`config.mk`:
```
export PLATFORM = ihp-sg13g2
export DESIGN_NAME = uart_tx_sched
export DESIGN_NICKNAME = d
export VERILOG_FILES = /design/src/rtl/uart_tx_sched.sv
export SDC_FILE = /design/constraint.sdc
export NUM_CORES = 1
export LEC_CHECK = 0
export BUFFER_PORTS_ARGS = -buffer_cell sg13g2_buf_4
export CORE_MARGIN = 22
export CORE_UTILIZATION = 48
export CTS_BUF_LIST = sg13g2_buf_4
export DETAILED_ROUTE_END_ITERATION = 10
export PLACE_DENSITY = 0.75
export SETUP_SLACK_MARGIN = 0.05
export SKIP_CTS_REPAIR_TIMING = 1
export SLEW_MARGIN = 5
export SYNTH_ARGS = -nofsm -noshare
export SYNTH_HDL_FRONTEND = slang
export SYNTH_SLANG_ARGS = --single-unit
```
`constraint.sdc`:
```
create_clock -name CLK50M -period 1 [get_ports CLK50M]
set_input_delay 0.05 -clock CLK50M [delete_from_list [all_inputs] [get_ports CLK50M]]
set_output_delay 0.05 -clock CLK50M [all_outputs]
set_load 0.03 [all_outputs]
```
`src/rtl/uart_tx_sched.sv`:
```
// Two-requester scheduler sharing one UART byte transmitter: valid/ready arbitration,
// start/ack/done sequencing and ack timeout. Define UART_TX_SCHED_FIXED_PRIO_EN for fixed priority.
module uart_tx_sched #(
   parameter int DATA_W      = 8,
   parameter int ACK_TIMEOUT = 16
) (
   input  logic              CLK50M,
   input  logic              RST_N,
   input  logic              REQ0_VALID,
   input  logic [DATA_W-1:0] REQ0_DATA,
   output logic              REQ0_READY,
   input  logic              REQ1_VALID,
   input  logic [DATA_W-1:0] REQ1_DATA,
   output logic              REQ1_READY,
   output logic              TX_START,
   output logic [DATA_W-1:0] TX_DATA,
   input  logic              TX_BUSY,
   output logic [1:0]        GRANT,
   output logic              ERR,
   output logic [1:0]        STATE
);

   typedef enum logic [1:0] {
      IDLE      = 2'd0,
      LOAD      = 2'd1,
      WAIT_ACK  = 2'd2,
      WAIT_DONE = 2'd3
   } state_t;

   localparam logic [7:0] CNT_LAST = 8'(ACK_TIMEOUT - 1);

   state_t            state, state_nxt;
   logic [DATA_W-1:0] data_q, data_nxt;
   logic [1:0]        grant_q, grant_nxt;
   logic              last_q, last_nxt;  // index of the most recently completed port
   logic [7:0]        cnt_q, cnt_nxt;
   logic              err_q, err_nxt;
   logic              tie_to_0;
   logic              pick0;
   logic              pick1;

`ifdef UART_TX_SCHED_FIXED_PRIO_EN
   assign tie_to_0 = 1'b1;
`else
   assign tie_to_0 = last_q;
`endif

   assign pick0 = REQ0_VALID & (~REQ1_VALID | tie_to_0);
   assign pick1 = REQ1_VALID & ~pick0;

   always_comb begin
      // NOTE: every signal driven here gets a default first, so no path can infer a latch.
      state_nxt  = state;
      data_nxt   = data_q;
      grant_nxt  = grant_q;
      last_nxt   = last_q;
      cnt_nxt    = cnt_q;
      err_nxt    = 1'b0;
      REQ0_READY = 1'b0;
      REQ1_READY = 1'b0;
      TX_START   = 1'b0;
      case (state)
         IDLE: begin
            // READY is held low while reset is asserted so no handshake is implied.
            if (RST_N && !TX_BUSY && (pick0 || pick1)) begin
               REQ0_READY = pick0;
               REQ1_READY = pick1;
               data_nxt   = pick0 ? REQ0_DATA : REQ1_DATA;
               grant_nxt  = {pick1, pick0};
               state_nxt  = LOAD;
            end
         end
         LOAD: begin
            TX_START  = 1'b1;
            cnt_nxt   = '0;
            state_nxt = WAIT_ACK;
         end
         WAIT_ACK: begin
            if (TX_BUSY) begin
               state_nxt = WAIT_DONE;
            end else if (cnt_q == CNT_LAST) begin
               err_nxt   = 1'b1;
               grant_nxt = '0;
               state_nxt = IDLE;
            end else begin
               cnt_nxt = cnt_q + 8'd1;
            end
         end
         WAIT_DONE: begin
            if (!TX_BUSY) begin
               grant_nxt = '0;
               last_nxt  = grant_q[1];
               state_nxt = IDLE;
            end
         end
         default: state_nxt = IDLE;
      endcase
   end

   always_ff @(posedge CLK50M or negedge RST_N) begin
      if (!RST_N) begin
         state   <= IDLE;
         data_q  <= '0;
         grant_q <= '0;
         last_q  <= 1'b1;
         cnt_q   <= '0;
         err_q   <= 1'b0;
      end else begin
         // NOTE: non-blocking assignments so every register samples pre-edge values.
         state   <= state_nxt;
         data_q  <= data_nxt;
         grant_q <= grant_nxt;
         last_q  <= last_nxt;
         cnt_q   <= cnt_nxt;
         err_q   <= err_nxt;
      end
   end

   assign TX_DATA = data_q;
   assign GRANT   = grant_q;
   assign ERR     = err_q;
   assign STATE   = state;

endmodule
```
`ihp-sg13g2_excerpts/config.mk`:
```
# From ihp-sg13g2/config.mk (excerpt)
# The design's config.mk overrides what is set with ?=.
export DONT_USE_CELLS += \
sg13g2_lgcp_1 \
sg13g2_sighold \
sg13g2_slgcp_1 \
sg13g2_dfrbp_2
export IO_PLACER_V ?= Metal2
export IO_PLACER_H ?= Metal3
export CORE_MARGIN ?= 17.5
export PLACE_DENSITY ?= 0.65
export MIN_ROUTING_LAYER    ?= Metal2
export MAX_ROUTING_LAYER    ?= Metal5
```
`ihp-sg13g2_excerpts/tech.lef`:
```
# From ihp-sg13g2/lef/sg13g2_tech.lef (excerpt)
LAYER Metal1
  TYPE ROUTING ;
  DIRECTION HORIZONTAL ;
  PITCH 0.42 ;
  WIDTH 0.16 ;
END Metal1
LAYER Metal2
  TYPE ROUTING ;
  DIRECTION VERTICAL ;
  PITCH 0.48 ;
  WIDTH 0.20 ;
END Metal2
LAYER Metal3
  TYPE ROUTING ;
  DIRECTION HORIZONTAL ;
  PITCH 0.42 ;
  WIDTH 0.20 ;
END Metal3
LAYER Metal4
  TYPE ROUTING ;
  DIRECTION VERTICAL ;
  PITCH 0.48 ;
  WIDTH 0.20 ;
END Metal4
LAYER Metal5
  TYPE ROUTING ;
  DIRECTION HORIZONTAL ;
  PITCH 0.42 ;
  WIDTH 0.20 ;
END Metal5
# From ihp-sg13g2/lef/sg13g2_stdcell.lef (excerpt)
SITE CoreSite
  CLASS CORE ;
  SIZE 0.48 BY 3.78 ;
END CoreSite
```
`ihp-sg13g2_excerpts/setRC.tcl`:
```
# From ihp-sg13g2/setRC.tcl (excerpt)
# kohm/um and pF/um, for estimates until the routed wires are extracted.
set_layer_rc -layer Metal2 -resistance 2.53519E-03 -capacitance 1.69121E-04
set_layer_rc -layer Metal3 -resistance 1.54329E-03 -capacitance 1.82832E-04
set_layer_rc -layer Metal4 -resistance 6.31424E-04 -capacitance 1.66454E-04
set_layer_rc -layer Metal5 -resistance 6.84051E-04 -capacitance 8.57431E-05
set_wire_rc -signal -resistance 2.07259E-03 -capacitance 1.73072E-04
set_wire_rc -clock -resistance 2.48603E-03 -capacitance 1.44812E-04
```
`ihp-sg13g2_excerpts/cells.lib`:
```
/* Excerpt of the cell library that the flow read, with its values unchanged. Cells: for some kinds
   of gate, the type with the most total area after synthesis of run 1. Some cells of the worst
   setup path after layout of run 1 are included. Delay tables are given for some arcs of that path.
   Further tables are examples, with their first few index points only. Everything else is left out.
   */
/* ihp-sg13g2/lib/sg13g2_stdcell_typ_1p20V_25C.lib */
library (sg13g2_stdcell_typ_1p20V_25C) {
  delay_model : table_lookup;
  capacitive_load_unit (1,pf);
  leakage_power_unit : "1pW";
  time_unit : "1ns";
  voltage_unit : "1V";
  nom_temperature : 25;
  nom_voltage : 1.2;
  operating_conditions (sg13g2_stdcell_typ_1p20V_25C) {
    process : 1;
    temperature : 25;
    voltage : 1.2;
  }
  power_lut_template (POWER_7x7ds1) {
    variable_1 : input_transition_time;
    variable_2 : total_output_net_capacitance;
  }
  lu_table_template (TIMING_DELAY_7x7ds1) {
    variable_1 : input_net_transition;
    variable_2 : total_output_net_capacitance;
  }
  power_lut_template (passive_POWER_7x1ds1) {
    variable_1 : input_transition_time;
  }
  cell (sg13g2_dfrbpq_1) {
    area : 48.9888;
    cell_leakage_power : 510.516;
    pin (Q) {
      direction : "output";
      function : "IQ";
      max_capacitance : 0.3;
    }
    pin (CLK) {
      direction : "input";
      capacitance : 0.00276968;
      rise_capacitance : 0.00296935;
      fall_capacitance : 0.00253673;
      internal_power () {
        rise_power (passive_POWER_7x1ds1) {
          index_1 ("0.0186, 0.0966, 0.174");
          values ( \
            "0.0110468, 0.0106605, 0.0106869" \
          );
        }
      }
    }
    pin (D) {
      direction : "input";
      capacitance : 0.00141962;
      rise_capacitance : 0.00140953;
      fall_capacitance : 0.00142972;
    }
    pin (RESET_B) {
      direction : "input";
      capacitance : 0.00508666;
      rise_capacitance : 0.00509659;
      fall_capacitance : 0.00507838;
    }
    ff (IQ,IQN) {
      clear : "RESET_B'";
      clocked_on : "CLK";
      next_state : "D";
    }
  }
  cell (sg13g2_dfrbpq_2) {
    area : 50.8032;
    pin (Q) {
      direction : "output";
      function : "IQ";
      max_capacitance : 0.6;
      timing () {
        related_pin : "CLK";
        timing_sense : non_unate;
        timing_type : rising_edge;
        cell_fall (TIMING_DELAY_7x7ds1) {
          index_1 ("0.0186, 0.0966, 0.174, 0.3294, 0.6408, 1.263, 2.5074");
          index_2 ("0.001, 0.0468, 0.078, 0.1296, 0.216, 0.36, 0.6");
          values ( \
            "0.166796, 0.229169, 0.264228, 0.321604, 0.417295, 0.576601, 0.841756", \
            "0.204373, 0.266674, 0.301771, 0.359087, 0.454836, 0.614001, 0.879566", \
            "0.229688, 0.291984, 0.327085, 0.384473, 0.480137, 0.639458, 0.904642", \
            "0.266348, 0.328652, 0.363775, 0.42114, 0.516847, 0.676008, 0.941281", \
            "0.317347, 0.379652, 0.414753, 0.472102, 0.567793, 0.727, 0.992259", \
            "0.386113, 0.448498, 0.483598, 0.540978, 0.636648, 0.795895, 1.06114", \
            "0.47277, 0.535037, 0.570129, 0.627507, 0.723248, 0.882508, 1.14765" \
          );
        }
      }
    }
    pin (CLK) {
      direction : "input";
      capacitance : 0.00277906;
      rise_capacitance : 0.00297907;
      fall_capacitance : 0.00254571;
    }
    pin (D) {
      direction : "input";
      capacitance : 0.00142328;
      rise_capacitance : 0.00141333;
      fall_capacitance : 0.00143324;
    }
    pin (RESET_B) {
      direction : "input";
      capacitance : 0.00513072;
      rise_capacitance : 0.00514108;
      fall_capacitance : 0.00512209;
    }
    ff (IQ,IQN) {
      clear : "RESET_B'";
      clocked_on : "CLK";
      next_state : "D";
    }
  }
  cell (sg13g2_inv_1) {
    area : 5.4432;
    cell_leakage_power : 63.0032;
    pin (Y) {
      direction : "output";
      function : "!(A)";
      max_capacitance : 0.3;
    }
    pin (A) {
      direction : "input";
      capacitance : 0.00286745;
      rise_capacitance : 0.0029192;
      fall_capacitance : 0.00281571;
    }
  }
  cell (sg13g2_mux2_1) {
    area : 18.144;
    cell_leakage_power : 246.339;
    pin (X) {
      direction : "output";
      function : "(!S*A0)+(S*A1)";
      max_capacitance : 0.3;
      internal_power () {
        related_pin : "S";
        rise_power (POWER_7x7ds1) {
          index_1 ("0.0186, 0.0966, 0.174");
          index_2 ("0.001, 0.0234");
          values ( \
            "0.00907677, 0.00945737", \
            "0.00898543, 0.00934673", \
            "0.00895423, 0.00924473" \
          );
        }
      }
    }
    pin (A0) {
      direction : "input";
      capacitance : 0.00278055;
      rise_capacitance : 0.00282301;
      fall_capacitance : 0.00273808;
    }
    pin (A1) {
      direction : "input";
      capacitance : 0.00288461;
      rise_capacitance : 0.0029269;
      fall_capacitance : 0.00284232;
    }
    pin (S) {
      direction : "input";
      capacitance : 0.00505031;
      rise_capacitance : 0.00509659;
      fall_capacitance : 0.00500403;
    }
  }
  cell (sg13g2_nand2_2) {
    area : 10.8864;
    pin (Y) {
      direction : "output";
      function : "!(A*B)";
      max_capacitance : 0.6;
      timing () {
        related_pin : "A";
        timing_sense : negative_unate;
        timing_type : combinational;
        cell_fall (TIMING_DELAY_7x7ds1) {
          index_1 ("0.0186, 0.0966, 0.174, 0.3294, 0.6408, 1.263, 2.5074");
          index_2 ("0.001, 0.0468, 0.078, 0.1296, 0.216, 0.36, 0.6");
          values ( \
            "0.027759, 0.128487, 0.194985, 0.3049, 0.488909, 0.795165, 1.30555", \
            "0.0486642, 0.169885, 0.237191, 0.347275, 0.531201, 0.837848, 1.34838", \
            "0.0604594, 0.205843, 0.277278, 0.388975, 0.572965, 0.879277, 1.39052", \
            "0.0763355, 0.262417, 0.345925, 0.467489, 0.655471, 0.962134, 1.4726", \
            "0.099341, 0.346731, 0.452737, 0.598365, 0.809961, 1.12933, 1.64114", \
            "0.131764, 0.467953, 0.607116, 0.796369, 1.05556, 1.42464, 1.97195", \
            "0.178595, 0.631576, 0.82412, 1.07624, 1.41814, 1.88283, 2.53313" \
          );
        }
      }
    }
    pin (A) {
      direction : "input";
      capacitance : 0.00559162;
      rise_capacitance : 0.00568422;
      fall_capacitance : 0.00549903;
    }
    pin (B) {
      direction : "input";
      capacitance : 0.00571313;
      rise_capacitance : 0.00595231;
      fall_capacitance : 0.00547395;
    }
  }
  cell (sg13g2_or2_1) {
    area : 9.072;
    pin (X) {
      direction : "output";
      function : "(A+B)";
      max_capacitance : 0.3;
      timing () {
        related_pin : "B";
        timing_sense : positive_unate;
        timing_type : combinational;
        cell_fall (TIMING_DELAY_7x7ds1) {
          index_1 ("0.0186, 0.0966, 0.174, 0.3294, 0.6408, 1.263, 2.5074");
          index_2 ("0.001, 0.0234, 0.039, 0.0648, 0.108, 0.18, 0.3");
          values ( \
            "0.0860163, 0.150795, 0.186651, 0.244755, 0.340859, 0.500857, 0.767174", \
            "0.117977, 0.183621, 0.219802, 0.277703, 0.373874, 0.533891, 0.800031", \
            "0.140645, 0.207804, 0.244218, 0.302437, 0.398807, 0.558768, 0.825166", \
            "0.173712, 0.24389, 0.280525, 0.338969, 0.435678, 0.595908, 0.862273", \
            "0.219241, 0.296161, 0.333912, 0.39195, 0.488291, 0.648049, 0.914875", \
            "0.278542, 0.368128, 0.406942, 0.465618, 0.561354, 0.720658, 0.987016", \
            "0.355177, 0.464747, 0.507278, 0.568846, 0.667107, 0.827075, 1.09223" \
          );
        }
      }
    }
    pin (A) {
      direction : "input";
      capacitance : 0.00246875;
      rise_capacitance : 0.0024593;
      fall_capacitance : 0.00247819;
    }
    pin (B) {
      direction : "input";
      capacitance : 0.00229712;
      rise_capacitance : 0.00234896;
      fall_capacitance : 0.00224527;
    }
  }
}
```
# ---- Use of the excerpt's cells after synthesis of run 1
# cell count total_area_um2
set synth_cell_usage {}
lappend synth_cell_usage {dfrbpq_1 22 1077.8}
lappend synth_cell_usage {mux2_1 20 362.9}
lappend synth_cell_usage {inv_1 11 59.9}
lappend synth_cell_usage {or2_1 1 9.1}
lappend synth_cell_usage {{types not in the excerpt (19)} 52 518.9}
lappend synth_cell_usage {{all cells} 106 2028.5}

# ---- Cell delays on the worst setup path of the routed design of run 1
# With extracted wires. A load is pins plus wire; the timer also models wire resistance, so a delay can differ from the table's value at that load.
dict set report layout_launch {
  path_type {reg-to-output}
  launch_clock_arrival_ns 0.1888
}
# cell pins edges wire_delay_in_ns input_transition_ns fanout load_cap_pF arc_delay_ns out_arrival_ns
set layout_path_arcs {}
lappend layout_path_arcs {dfrbpq_2 {CLK to Q} {rise to fall} 0.0000 0.0407 4 0.0159 0.1976 0.3864}
lappend layout_path_arcs {or2_1 {B to X} {fall to fall} 0.0001 0.0372 1 0.0074 0.1122 0.4988}
lappend layout_path_arcs {nor3_2 {B to Y} {fall to rise} 0.0001 0.0396 2 0.0069 0.0977 0.5966}
lappend layout_path_arcs {buf_2 {A to X} {rise to rise} 0.0000 0.0797 2 0.0160 0.1085 0.7051}
lappend layout_path_arcs {buf_8 {A to X} {rise to rise} 0.0003 0.0447 6 0.0286 0.0792 0.7846}
lappend layout_path_arcs {nand2_2 {A to Y} {rise to fall} 0.0006 0.0281 2 0.0115 0.0538 0.8391}
lappend layout_path_arcs {inv_2 {A to Y} {fall to rise} 0.0001 0.0537 1 0.0101 0.0405 0.8798}
lappend layout_path_arcs {buf_8 {A to X} {rise to rise} 0.0001 0.0330 1 0.0341 0.0757 0.9555}
dict set report layout_capture {
  t_arrival_ns 0.9560
  t_required_ns 0.9500
  setup_slack_ns -0.0060
}

==> results.json, run 1 <==
{
  "slowest_delay_ns": 0.20,
  "p_leak_uw": 0.09841,
  "holdWs_ns": 0.04552,
  "syn_area_um2": 2028,
  "cpMostUsedCell": "buf_8",
  "setup_slack_ns": -0.005948,
  "drtIter0Drc": 40,
  "via_per_inst": 5.706,
  "place.gp.congestion": 0.5450,
  "dp_slack_ns": 0.06433,
  "start_kind": "register",
  "synthCells": 106,
  "wl_metal3_um": 1653,
  "grt_usage": 0.04905,
  "route.vias.total": 1010,
  "rows": 17,
  "drc": 0,
  "yosysSeqAreaShare": 0.5313,
  "ir_worst_vdd_uv": 10470,
  "p_per_area_nw_per_um2": 1064,
  "layout_common_cells": "buf_4, buf_1, mux2_1",
  "wl_metal4_um": 66,
  "ant_nets": 0,
  "synth_top_area_cell": "dfrbpq_1",
  "die_y_um": 109.0,
  "die_width_um": 109.0,
  "first_pass_iters": 4,
  "layout_min_cycle_time_ns": 1.006,
  "worstHoldPathType": "input port to register",
  "required_ns": 0.95,
  "wl_per_cell_um": 25.12,
  "syn-mean-instance-area_um2": 19.14,
  "synth_area_leaders": "dfrbpq_1, mux2_1, inv_1, nor2_1, nand2b_1",
  "clock-sinks": 22,
  "setup-violations-final": 5,
  "fin_crit_sh": 1.006,
  "die_area_um2": 11880,
  "status": "finished, violations left",
  "routed_wl_um": 4446,
  "hp-start": "REQ1_VALID",
  "port_buffers": 36,
  "drv_fanout": 0,
  "initial_core_util": 0.4871,
  "tap_cells": 0,
  "overflow": 0,
  "r2r_start": "STATE[1]$_DFFE_PN0P_",
  "grt_max_degree": 9,
  "syn_nets": 127,
  "synthToLayoutAreaGrowth_pct": 45.89,
  "final_common_cell": "buf_4",
  "report.final.slew_viol_count": 0,
  "dr.max_layer_used": "Metal5",
  "clk_pin_slew_worst_paths_ns": 0.05,
  "cts_made_buffers": 5,
  "relSlewSlack": 0.9071,
  "yosysWarnings": 1,
  "cp_max_fo": 6,
  "grt_pass1_wl_um": 6321,
  "utilization": 0.7107,
  "dp_hpwl_um": 3304,
  "endpoint_kind": "primary output",
  "io_pins": 37,
  "cap_viol_max_count": 0,
  "worstSkewPairLatency_ns": 0.19,
  "cts_tree": "built",
  "root_buffer": "buf_4",
  "critPathLaunch": "STATE[1]$_DFFE_PN0P_",
  "drive_gt1_frac": 0.3955,
  "first_global_vias": 1001,
  "rsz0062_at_grt": "true",
  "finalClockSkew_ns": 0.005941,
  "violations": "setup timing",
  "antenna_found_initial": 0,
  "hold_viol": 0,
  "path_delay_family": "buffers and inverters",
  "ys_ff_latch": 22,
  "worstPathCellList": "or2_1 -> nor3_2 -> buf_2 -> buf_8 -> nand2_2 -> inv_2 -> buf_8",
  "metal2Wirelength_um": 2721,
  "cts_buffer_depth": 2,
  "worstMarginPinSlew_ns": 0.2330,
  "antenna_cells": 0,
  "clock.fmax_mhz": 994.1,
  "arrival_ns": 0.96,
  "nNetsFinal": 197,
  "path_class": "register to primary output",
  "synth_top_cell_area_share": 0.5313,
  "synth.distinct_cells": 23,
  "coreArea_um2": 4164,
  "slowest_stage": "dfrbpq_2",
  "critPathBufInv": 4,
  "htreeDepth": 2
}
stage by stage:
step                      instance area (um^2)  power, uW  setup TNS (ns)  std cells
final                                     2959       3149        -0.01436        177
after global routing                      2959       3302         -0.2417        177
after CTS                                 2732       3084         -0.2549        160
after detailed placement                  2644       2694               0        152
after global placement                    2644       2679               0        152
after floorplan                           2032       2241               0        106
power by group:
| part | internal, uW | switching (uW) | total [uW] |
|---|---|---|---|
| Combinational | 538 | 512 | 1050 |
| Clock | 193 | 197 | 390 |
| Sequential | 1590 | 116 | 1710 |
| Total | 2320 | 825 | 3150 |
synthesized netlist by cell type (all sizes together):
cell type and number:
xnor2 2, or2 1, nand3b 1, inv 11, nor2 8, nand2 6
nor2b 1, nand4 1, dfrbpq 22, a21o 3, mux2 20, o21ai 5
nor4 3, nand3 4, a21oi 4, nand2b 7, nor3 5, buf 2
final cells by class:
| type | instances | area [um^2] |
|---|---|---|
| fill | 192 | 1205 |
| sequential | 22 | 1087 |
| multi-input combinational | 71 | 927.2 |
| timing repair buffer | 65 | 792.9 |
| clock buffer | 5 | 72.58 |
| inverter | 11 | 63.50 |
| clock inverter | 3 | 16.33 |
worst register-to-register path: stages (launching register included):
cell	delay [ns]
dfrbpq_2	0.20
or2_1	0.11
nor3_2	0.10
buf_2	0.11
buf_8	0.08
buf_1	0.07
buf_1	0.08
mux2_1	0.15
sequential cells by signal, indices dropped and copies added (netlist names):
name     flops
last_q       1
ERR          1
STATE        2
TX_DATA      8
GRANT        2
cnt_q        8
final timing paths:
check,to,slack [ns],cells after the start
max,REQ0_READY,-0.006,7
min,GRANT[1]$_DFFE_PN0P_,0.05,3
max reg2reg,TX_DATA[0]$_DFFE_PN0P_,0,7
min reg2reg,GRANT[0]$_DFFE_PN0P_,0.32,2
max in group asynchronous,TX_DATA[3]$_DFFE_PN0P_,0.44,3
min in group asynchronous,ERR$_DFF_PN0_,0.26,2
logic make-up (layout without fill, tap and decap cells):
kind of cell / after synthesis / after routing / share of synthesized area
compound gates: 12 / 12 / 0.06172
xor+xnor: 2 / 2 / 0.01431
buf+inv: 13 / 84 / 0.03757
flops: 22 / 22 / 0.5313
mux: 20 / 20 / 0.1789
simple gates: 37 / 37 / 0.1762
layer usage:
| layer | global-route usage | up-vias |
|---|---|---|
| Metal5 | 0 | - |
| Metal4 | 0 | 2 |
| Metal3 | 0.06663 | 24 |
| Metal2 | 0.1397 | 466 |
| Metal1 | - | 518 |
Power figures use the tool's default switching activity.
==> run 2, diff against run 1 <==
--- a/config.mk
+++ b/config.mk
@@ -6,11 +6,11 @@
 export NUM_CORES = 1
 export LEC_CHECK = 0
 export BUFFER_PORTS_ARGS = -buffer_cell sg13g2_buf_4
-export CORE_MARGIN = 22
-export CORE_UTILIZATION = 48
+export CORE_AREA = 22 22 85 88
 export CTS_BUF_LIST = sg13g2_buf_4
 export DETAILED_ROUTE_END_ITERATION = 10
-export PLACE_DENSITY = 0.75
+export DIE_AREA = 0 0 107 110
+export PLACE_DENSITY = 0.77
 export SETUP_SLACK_MARGIN = 0.05
 export SKIP_CTS_REPAIR_TIMING = 1
 export SLEW_MARGIN = 5
==> constraint.sdc (replaced) <==
create_clock -name CLK50M -period 1.3 [get_ports CLK50M]
set_input_delay 0.065 -clock CLK50M [delete_from_list [all_inputs] [get_ports CLK50M]]
set_output_delay 0.065 -clock CLK50M [all_outputs]
set_load 0.03 [all_outputs]
==> results.json, run 2 (same netlist as run 1, synthesis figures left out) <==
{
  "cap_viol_max_count": 0,
  "cts_buffer_depth": 2,
  "via_per_inst": 5.566,
  "wl_per_cell_um": 25.59,
  "fin_crit_sh": 0.8643,
  "clock.fmax_mhz": 890.1,
  "worstPathCellList": "or2_1 -> nor3_2 -> nand3b_1 -> inv_1 -> buf_4",
  "critPathBufInv": 2,
  "drv_fanout": 0,
  "wl_metal3_um": 1425,
  "final_common_cell": "buf_4",
  "setup-violations-final": 0,
  "start_kind": "register",
  "setup_slack_ns": 0.1765,
  "initial_core_util": 0.5020,
  "p_leak_uw": 0.1019,
  "fin_setup_tns_ns": 0,
  "path_class": "register to primary output",
  "path_delay_family": "simple AND/OR/NAND/NOR gates",
  "first_global_vias": 920,
  "rows": 17,
  "worstMarginPinSlew_ns": 0.2587,
  "layout_common_cells": "buf_4, dfrbpq_1, mux2_1",
  "nNetsFinal": 173,
  "multiInputGateArea_um2": 874.5,
  "cp_max_fo": 8,
  "htreeDepth": 2,
  "required_ns": 1.24,
  "drc": 0,
  "worstHoldPathType": "input port to register",
  "grt_pass1_wl_um": 6156,
  "wl_metal4_um": 77,
  "hold_viol": 0,
  "finalClockSkew_ns": 0.006054,
  "dp_hpwl_um": 3217,
  "endpoint_kind": "primary output",
  "cts_made_buffers": 5,
  "antenna_cells": 0,
  "grt_usage": 0.05041,
  "dp_slack_ns": 0.2264,
  "ir_worst_vdd_uv": 4299,
  "die_area_um2": 11770,
  "overflow": 0,
  "metal2Wirelength_um": 2387,
  "arrival_ns": 1.06,
  "drtIter0Drc": 37,
  "routed_wl_um": 3890,
  "slowest_delay_ns": 0.24,
  "root_buffer": "buf_4",
  "place.gp.congestion": 0.5224,
  "relSlewSlack": 0.8968,
  "port_buffers": 36,
  "route.vias.total": 846,
  "p_per_area_nw_per_um2": 870.9,
  "first_pass_iters": 4,
  "die_y_um": 110,
  "drive_gt1_frac": 0.3158,
  "synthToLayoutAreaGrowth_pct": 30.95,
  "report.final.slew_viol_count": 0,
  "fillers": 212,
  "worstSkewPairLatency_ns": 0.19,
  "status": "completed",
  "clk_pin_slew_worst_paths_ns": 0.04,
  "ant_nets": 0,
  "slowest_stage": "dfrbpq_1",
  "die_width_um": 107,
  "io_pins": 37,
  "seq_area_um2": 1078,
  "layout_min_cycle_time_ns": 1.124,
  "grt_max_degree": 9,
  "tap_cells": 0,
  "cts_tree": "built",
  "coreArea_um2": 4041,
  "antenna_found_initial": 0,
  "clock-sinks": 22,
  "rsz0062_at_grt": "false"
}
run 2: changes by cell type in the layout (fill, tap and decap cells not counted), sizes merged:
cell,previous run,this run
buf,70,46
inv,14,13
run 2: where the power goes:
part / internal (uW) / switching, uW / total, uW
registers: 1210 / 105 / 1320
clock network: 146 / 145 / 292
logic: 358 / 345 / 702
total: 1720 / 595 / 2310
run 2: through the flow:
stage	total power [uW]	cells	instance area (um^2)	hold WS [ns]	util
after global routing	2421	152	2656	0.07548	0.6574
final	2313	152	2656	0.07618	0.6574
after detailed placement	2046	145	2573	0.2732	0.6367
after CTS	2339	152	2656	0.07226	0.6574
after floorplan	1718	106	2029	0.1620	-
after global placement	2027	145	2573	0.2633	0.6367
run 2: metal layers:
layer,vias up,global-route usage,part of all wire
Metal2,364,0.1397,0.61
Metal3,12,0.06975,0.37
Metal4,0,0,0.020
Metal1,470,-,-
Metal5,-,0,0
run 2: layout make-up:
type,count,share of cell area
clock buffers,5,0.02732
clock inverters,2,0.004098
inverters,11,0.02254
multi-input cells,71,0.3292
flip-flops and latches,22,0.4057
repair buffers,41,0.2111
run 2: path summary, 6_finish.rpt:
kind / depth (start not counted) / startpoint / end / slack (ns)
worst min-delay path: 2 / TX_BUSY / STATE[0]$_DFFE_PN0P_ / 0.08
max in group asynchronous: 3 / RST_N / TX_DATA[7]$_DFFE_PN0P_ / 0.73
worst min register to register: 1 / cnt_q[3]$_DFFE_PN0P_ / cnt_q[3]$_DFFE_PN0P_ / 0.31
min in group asynchronous: 2 / RST_N / cnt_q[0]$_DFFE_PN0P_ / 0.30
worst max register to register: 4 / cnt_q[0]$_DFFE_PN0P_ / cnt_q[1]$_DFFE_PN0P_ / 0.22
worst max-delay path: 5 / STATE[0]$_DFFE_PN0P_ / REQ1_READY / 0.18
==> run 3, diff against run 2 <==
==> constraint.sdc (replaced) <==
create_clock -name CLK50M -period 1.3 [get_ports CLK50M]
set_input_delay 0.26 -clock CLK50M [delete_from_list [all_inputs] [get_ports CLK50M]]
set_output_delay 0.26 -clock CLK50M [all_outputs]
set_load 0.03 [all_outputs]
==> results.json, run 3 (same netlist as run 1, synthesis figures left out) <==
{
  "drtIter0Drc": 39,
  "dp.cells": 149,
  "endpoint_kind": "primary output",
  "metal2Wirelength_um": 2528,
  "clock.fmax_mhz": 848.0,
  "tap_cells": 0,
  "clk_pin_slew_worst_paths_ns": 0.04,
  "clock-sinks": 22,
  "wl_metal3_um": 1568,
  "arrival_ns": 0.92,
  "worstSkewPairLatency_ns": 0.19,
  "wl_per_cell_um": 26.34,
  "fin_crit_sh": 0.9071,
  "routed_wl_um": 4162,
  "dp_hpwl_um": 3382,
  "via_per_inst": 5.639,
  "r2r_start": "STATE[0]$_DFFE_PN0P_",
  "grt_util_metal4": 0,
  "port_buffers": 36,
  "cp_max_fo": 4,
  "reg2reg_depth": 6,
  "hold_end": "STATE[0]$_DFFE_PN0P_",
  "metal3_usage": 0.07643,
  "pwr-share-clk": 0.128,
  "antenna_found_initial": 0,
  "critPathBufInv": 2,
  "route.vias.total": 891,
  "slowest_stage": "dfrbpq_2",
  "place.gp.congestion": 0.5183,
  "htreeDepth": 2,
  "path_class": "register to primary output",
  "worstMarginPinSlew_ns": 0.2255,
  "cts_made_buffers": 5,
  "grt_max_degree": 9,
  "first_pass_iters": 4,
  "nNetsFinal": 179,
  "first_global_vias": 976,
  "p_sw_uw": 611.9,
  "relSlewSlack": 0.9101,
  "wl_metal4_um": 65,
  "grt_util_metal2": 0.1417,
  "cts_buffer_depth": 2,
  "grt_usage": 0.05275,
  "multiInputGateArea_um2": 874.5,
  "synthToLayoutAreaGrowth_pct": 33.99,
  "hold_viol": 0,
  "final_common_cell": "buf_4",
  "initial_core_util": 0.5020,
  "required_ns": 1.04,
  "io_pins": 37,
  "holdWs_ns": 0.2585,
  "die_area_um2": 11770,
  "hp-start": "TX_BUSY",
  "drc": 0,
  "die_y_um": 110,
  "fillers": 201,
  "drv_fanout": 0,
  "coreArea_um2": 4041,
  "layout_min_cycle_time_ns": 1.179,
  "regToRegSetupSlack_ns": 0.29,
  "seq_area_um2": 1080,
  "finalClockSkew_ns": 0.005140,
  "start_kind": "register",
  "cap_viol_max_count": 0,
  "r2r-end": "cnt_q[0]$_DFFE_PN0P_",
  "slowest_delay_ns": 0.20,
  "instances_no_fill": 158,
  "seqPwrFrac": 0.559,
  "rows": 17,
  "p_leak_uw": 0.1005,
  "root_buffer": "buf_4",
  "ant_nets": 0,
  "layout_common_cells": "buf_4, dfrbpq_1, mux2_1",
  "rsz0062_at_grt": "false",
  "drive_gt1_frac": 0.3165,
  "p_per_area_nw_per_um2": 863.9,
  "p_comb_frac": 0.314,
  "p_int_uw": 1736,
  "path_delay_family": "simple AND/OR/NAND/NOR gates",
  "grt_pass1_wl_um": 6444,
  "antenna_cells": 0,
  "ir_worst_vdd_uv": 4567,
  "report.final.slew_viol_count": 0,
  "cts_tree": "built",
  "grt_busiest_layer": "Metal2",
  "setup-violations-final": 0,
  "min_path_cells": 2,
  "status": "completed",
  "overflow": 0,
  "switching_share": 0.2606,
  "die_width_um": 107,
  "fin_setup_tns_ns": 0,
  "worstPathCellList": "or2_1 -> nor3_2 -> nand3b_1 -> inv_1 -> buf_4",
  "worstHoldPathType": "input port to register"
}
-- run 3: cell count changes in the layout (fill, tap and decap cells not counted), sizes merged --
cell  before  now
buf       46   52
-- run 3: cell type report --
class                   instances  share of cell area
inverters                      11             0.02203
flip-flops and latches         22              0.3972
clock inverters                 2            0.004005
multi-input cells              71              0.3218
repair buffers                 47              0.2283
clock buffers                   5             0.02670
-- run 3: worst max path at each step --
stage                    startpoint          to  slack (ns)  cells after the start
2_1_floorplan  STATE[0]$_DFFE_PN0P_  REQ0_READY        0.13                      5
3_3_place_gp                TX_BUSY  REQ1_READY        0.24                      6
4_1_cts        STATE[1]$_DFFE_PN0P_  REQ1_READY        0.05                      5
3_5_place_dp                TX_BUSY  REQ1_READY        0.21                      6
5_1_grt        STATE[0]$_DFFE_PN0P_  REQ1_READY        0.05                      5
6_report       STATE[1]$_DFFE_PN0P_  REQ1_READY        0.12                      5
-- run 3: routing by layer --
layer   share of wire  up-vias
Metal4          0.016        0
Metal5              0        -
Metal1              -      481
Metal3           0.38       14
Metal2           0.61      396
-- run 3: worst register-to-register path: stages (launching register included) --
cell	delay, ns
dfrbpq_1	0.19
buf_1	0.13
inv_1	0.10
nand2b_1	0.09
buf_1	0.12
nor3_1	0.15
a21o_1	0.10
-- run 3: metrics by stage --
step	util	area, um^2	total power, uW	setup slack (ns)
floorplan	-	2029	1718	0.1255
global placement	0.6480	2618	2044	0.2402
detailed placement	0.6480	2618	2063	0.2092
finish	0.6727	2718	2348	0.1207
CTS	0.6686	2702	2357	0.05284
global route	0.6727	2718	2459	0.05210
-- run 3: power by group through the flow --
stage,Combinational (uW),Clock [uW],Sequential [uW]
2_1_floorplan,271,0,1450
3_3_place_gp,721,0,1320
3_5_place_dp,739,0,1320
4_1_cts,737,303,1320
5_1_grt,800,331,1330
6_report,737,299,1310
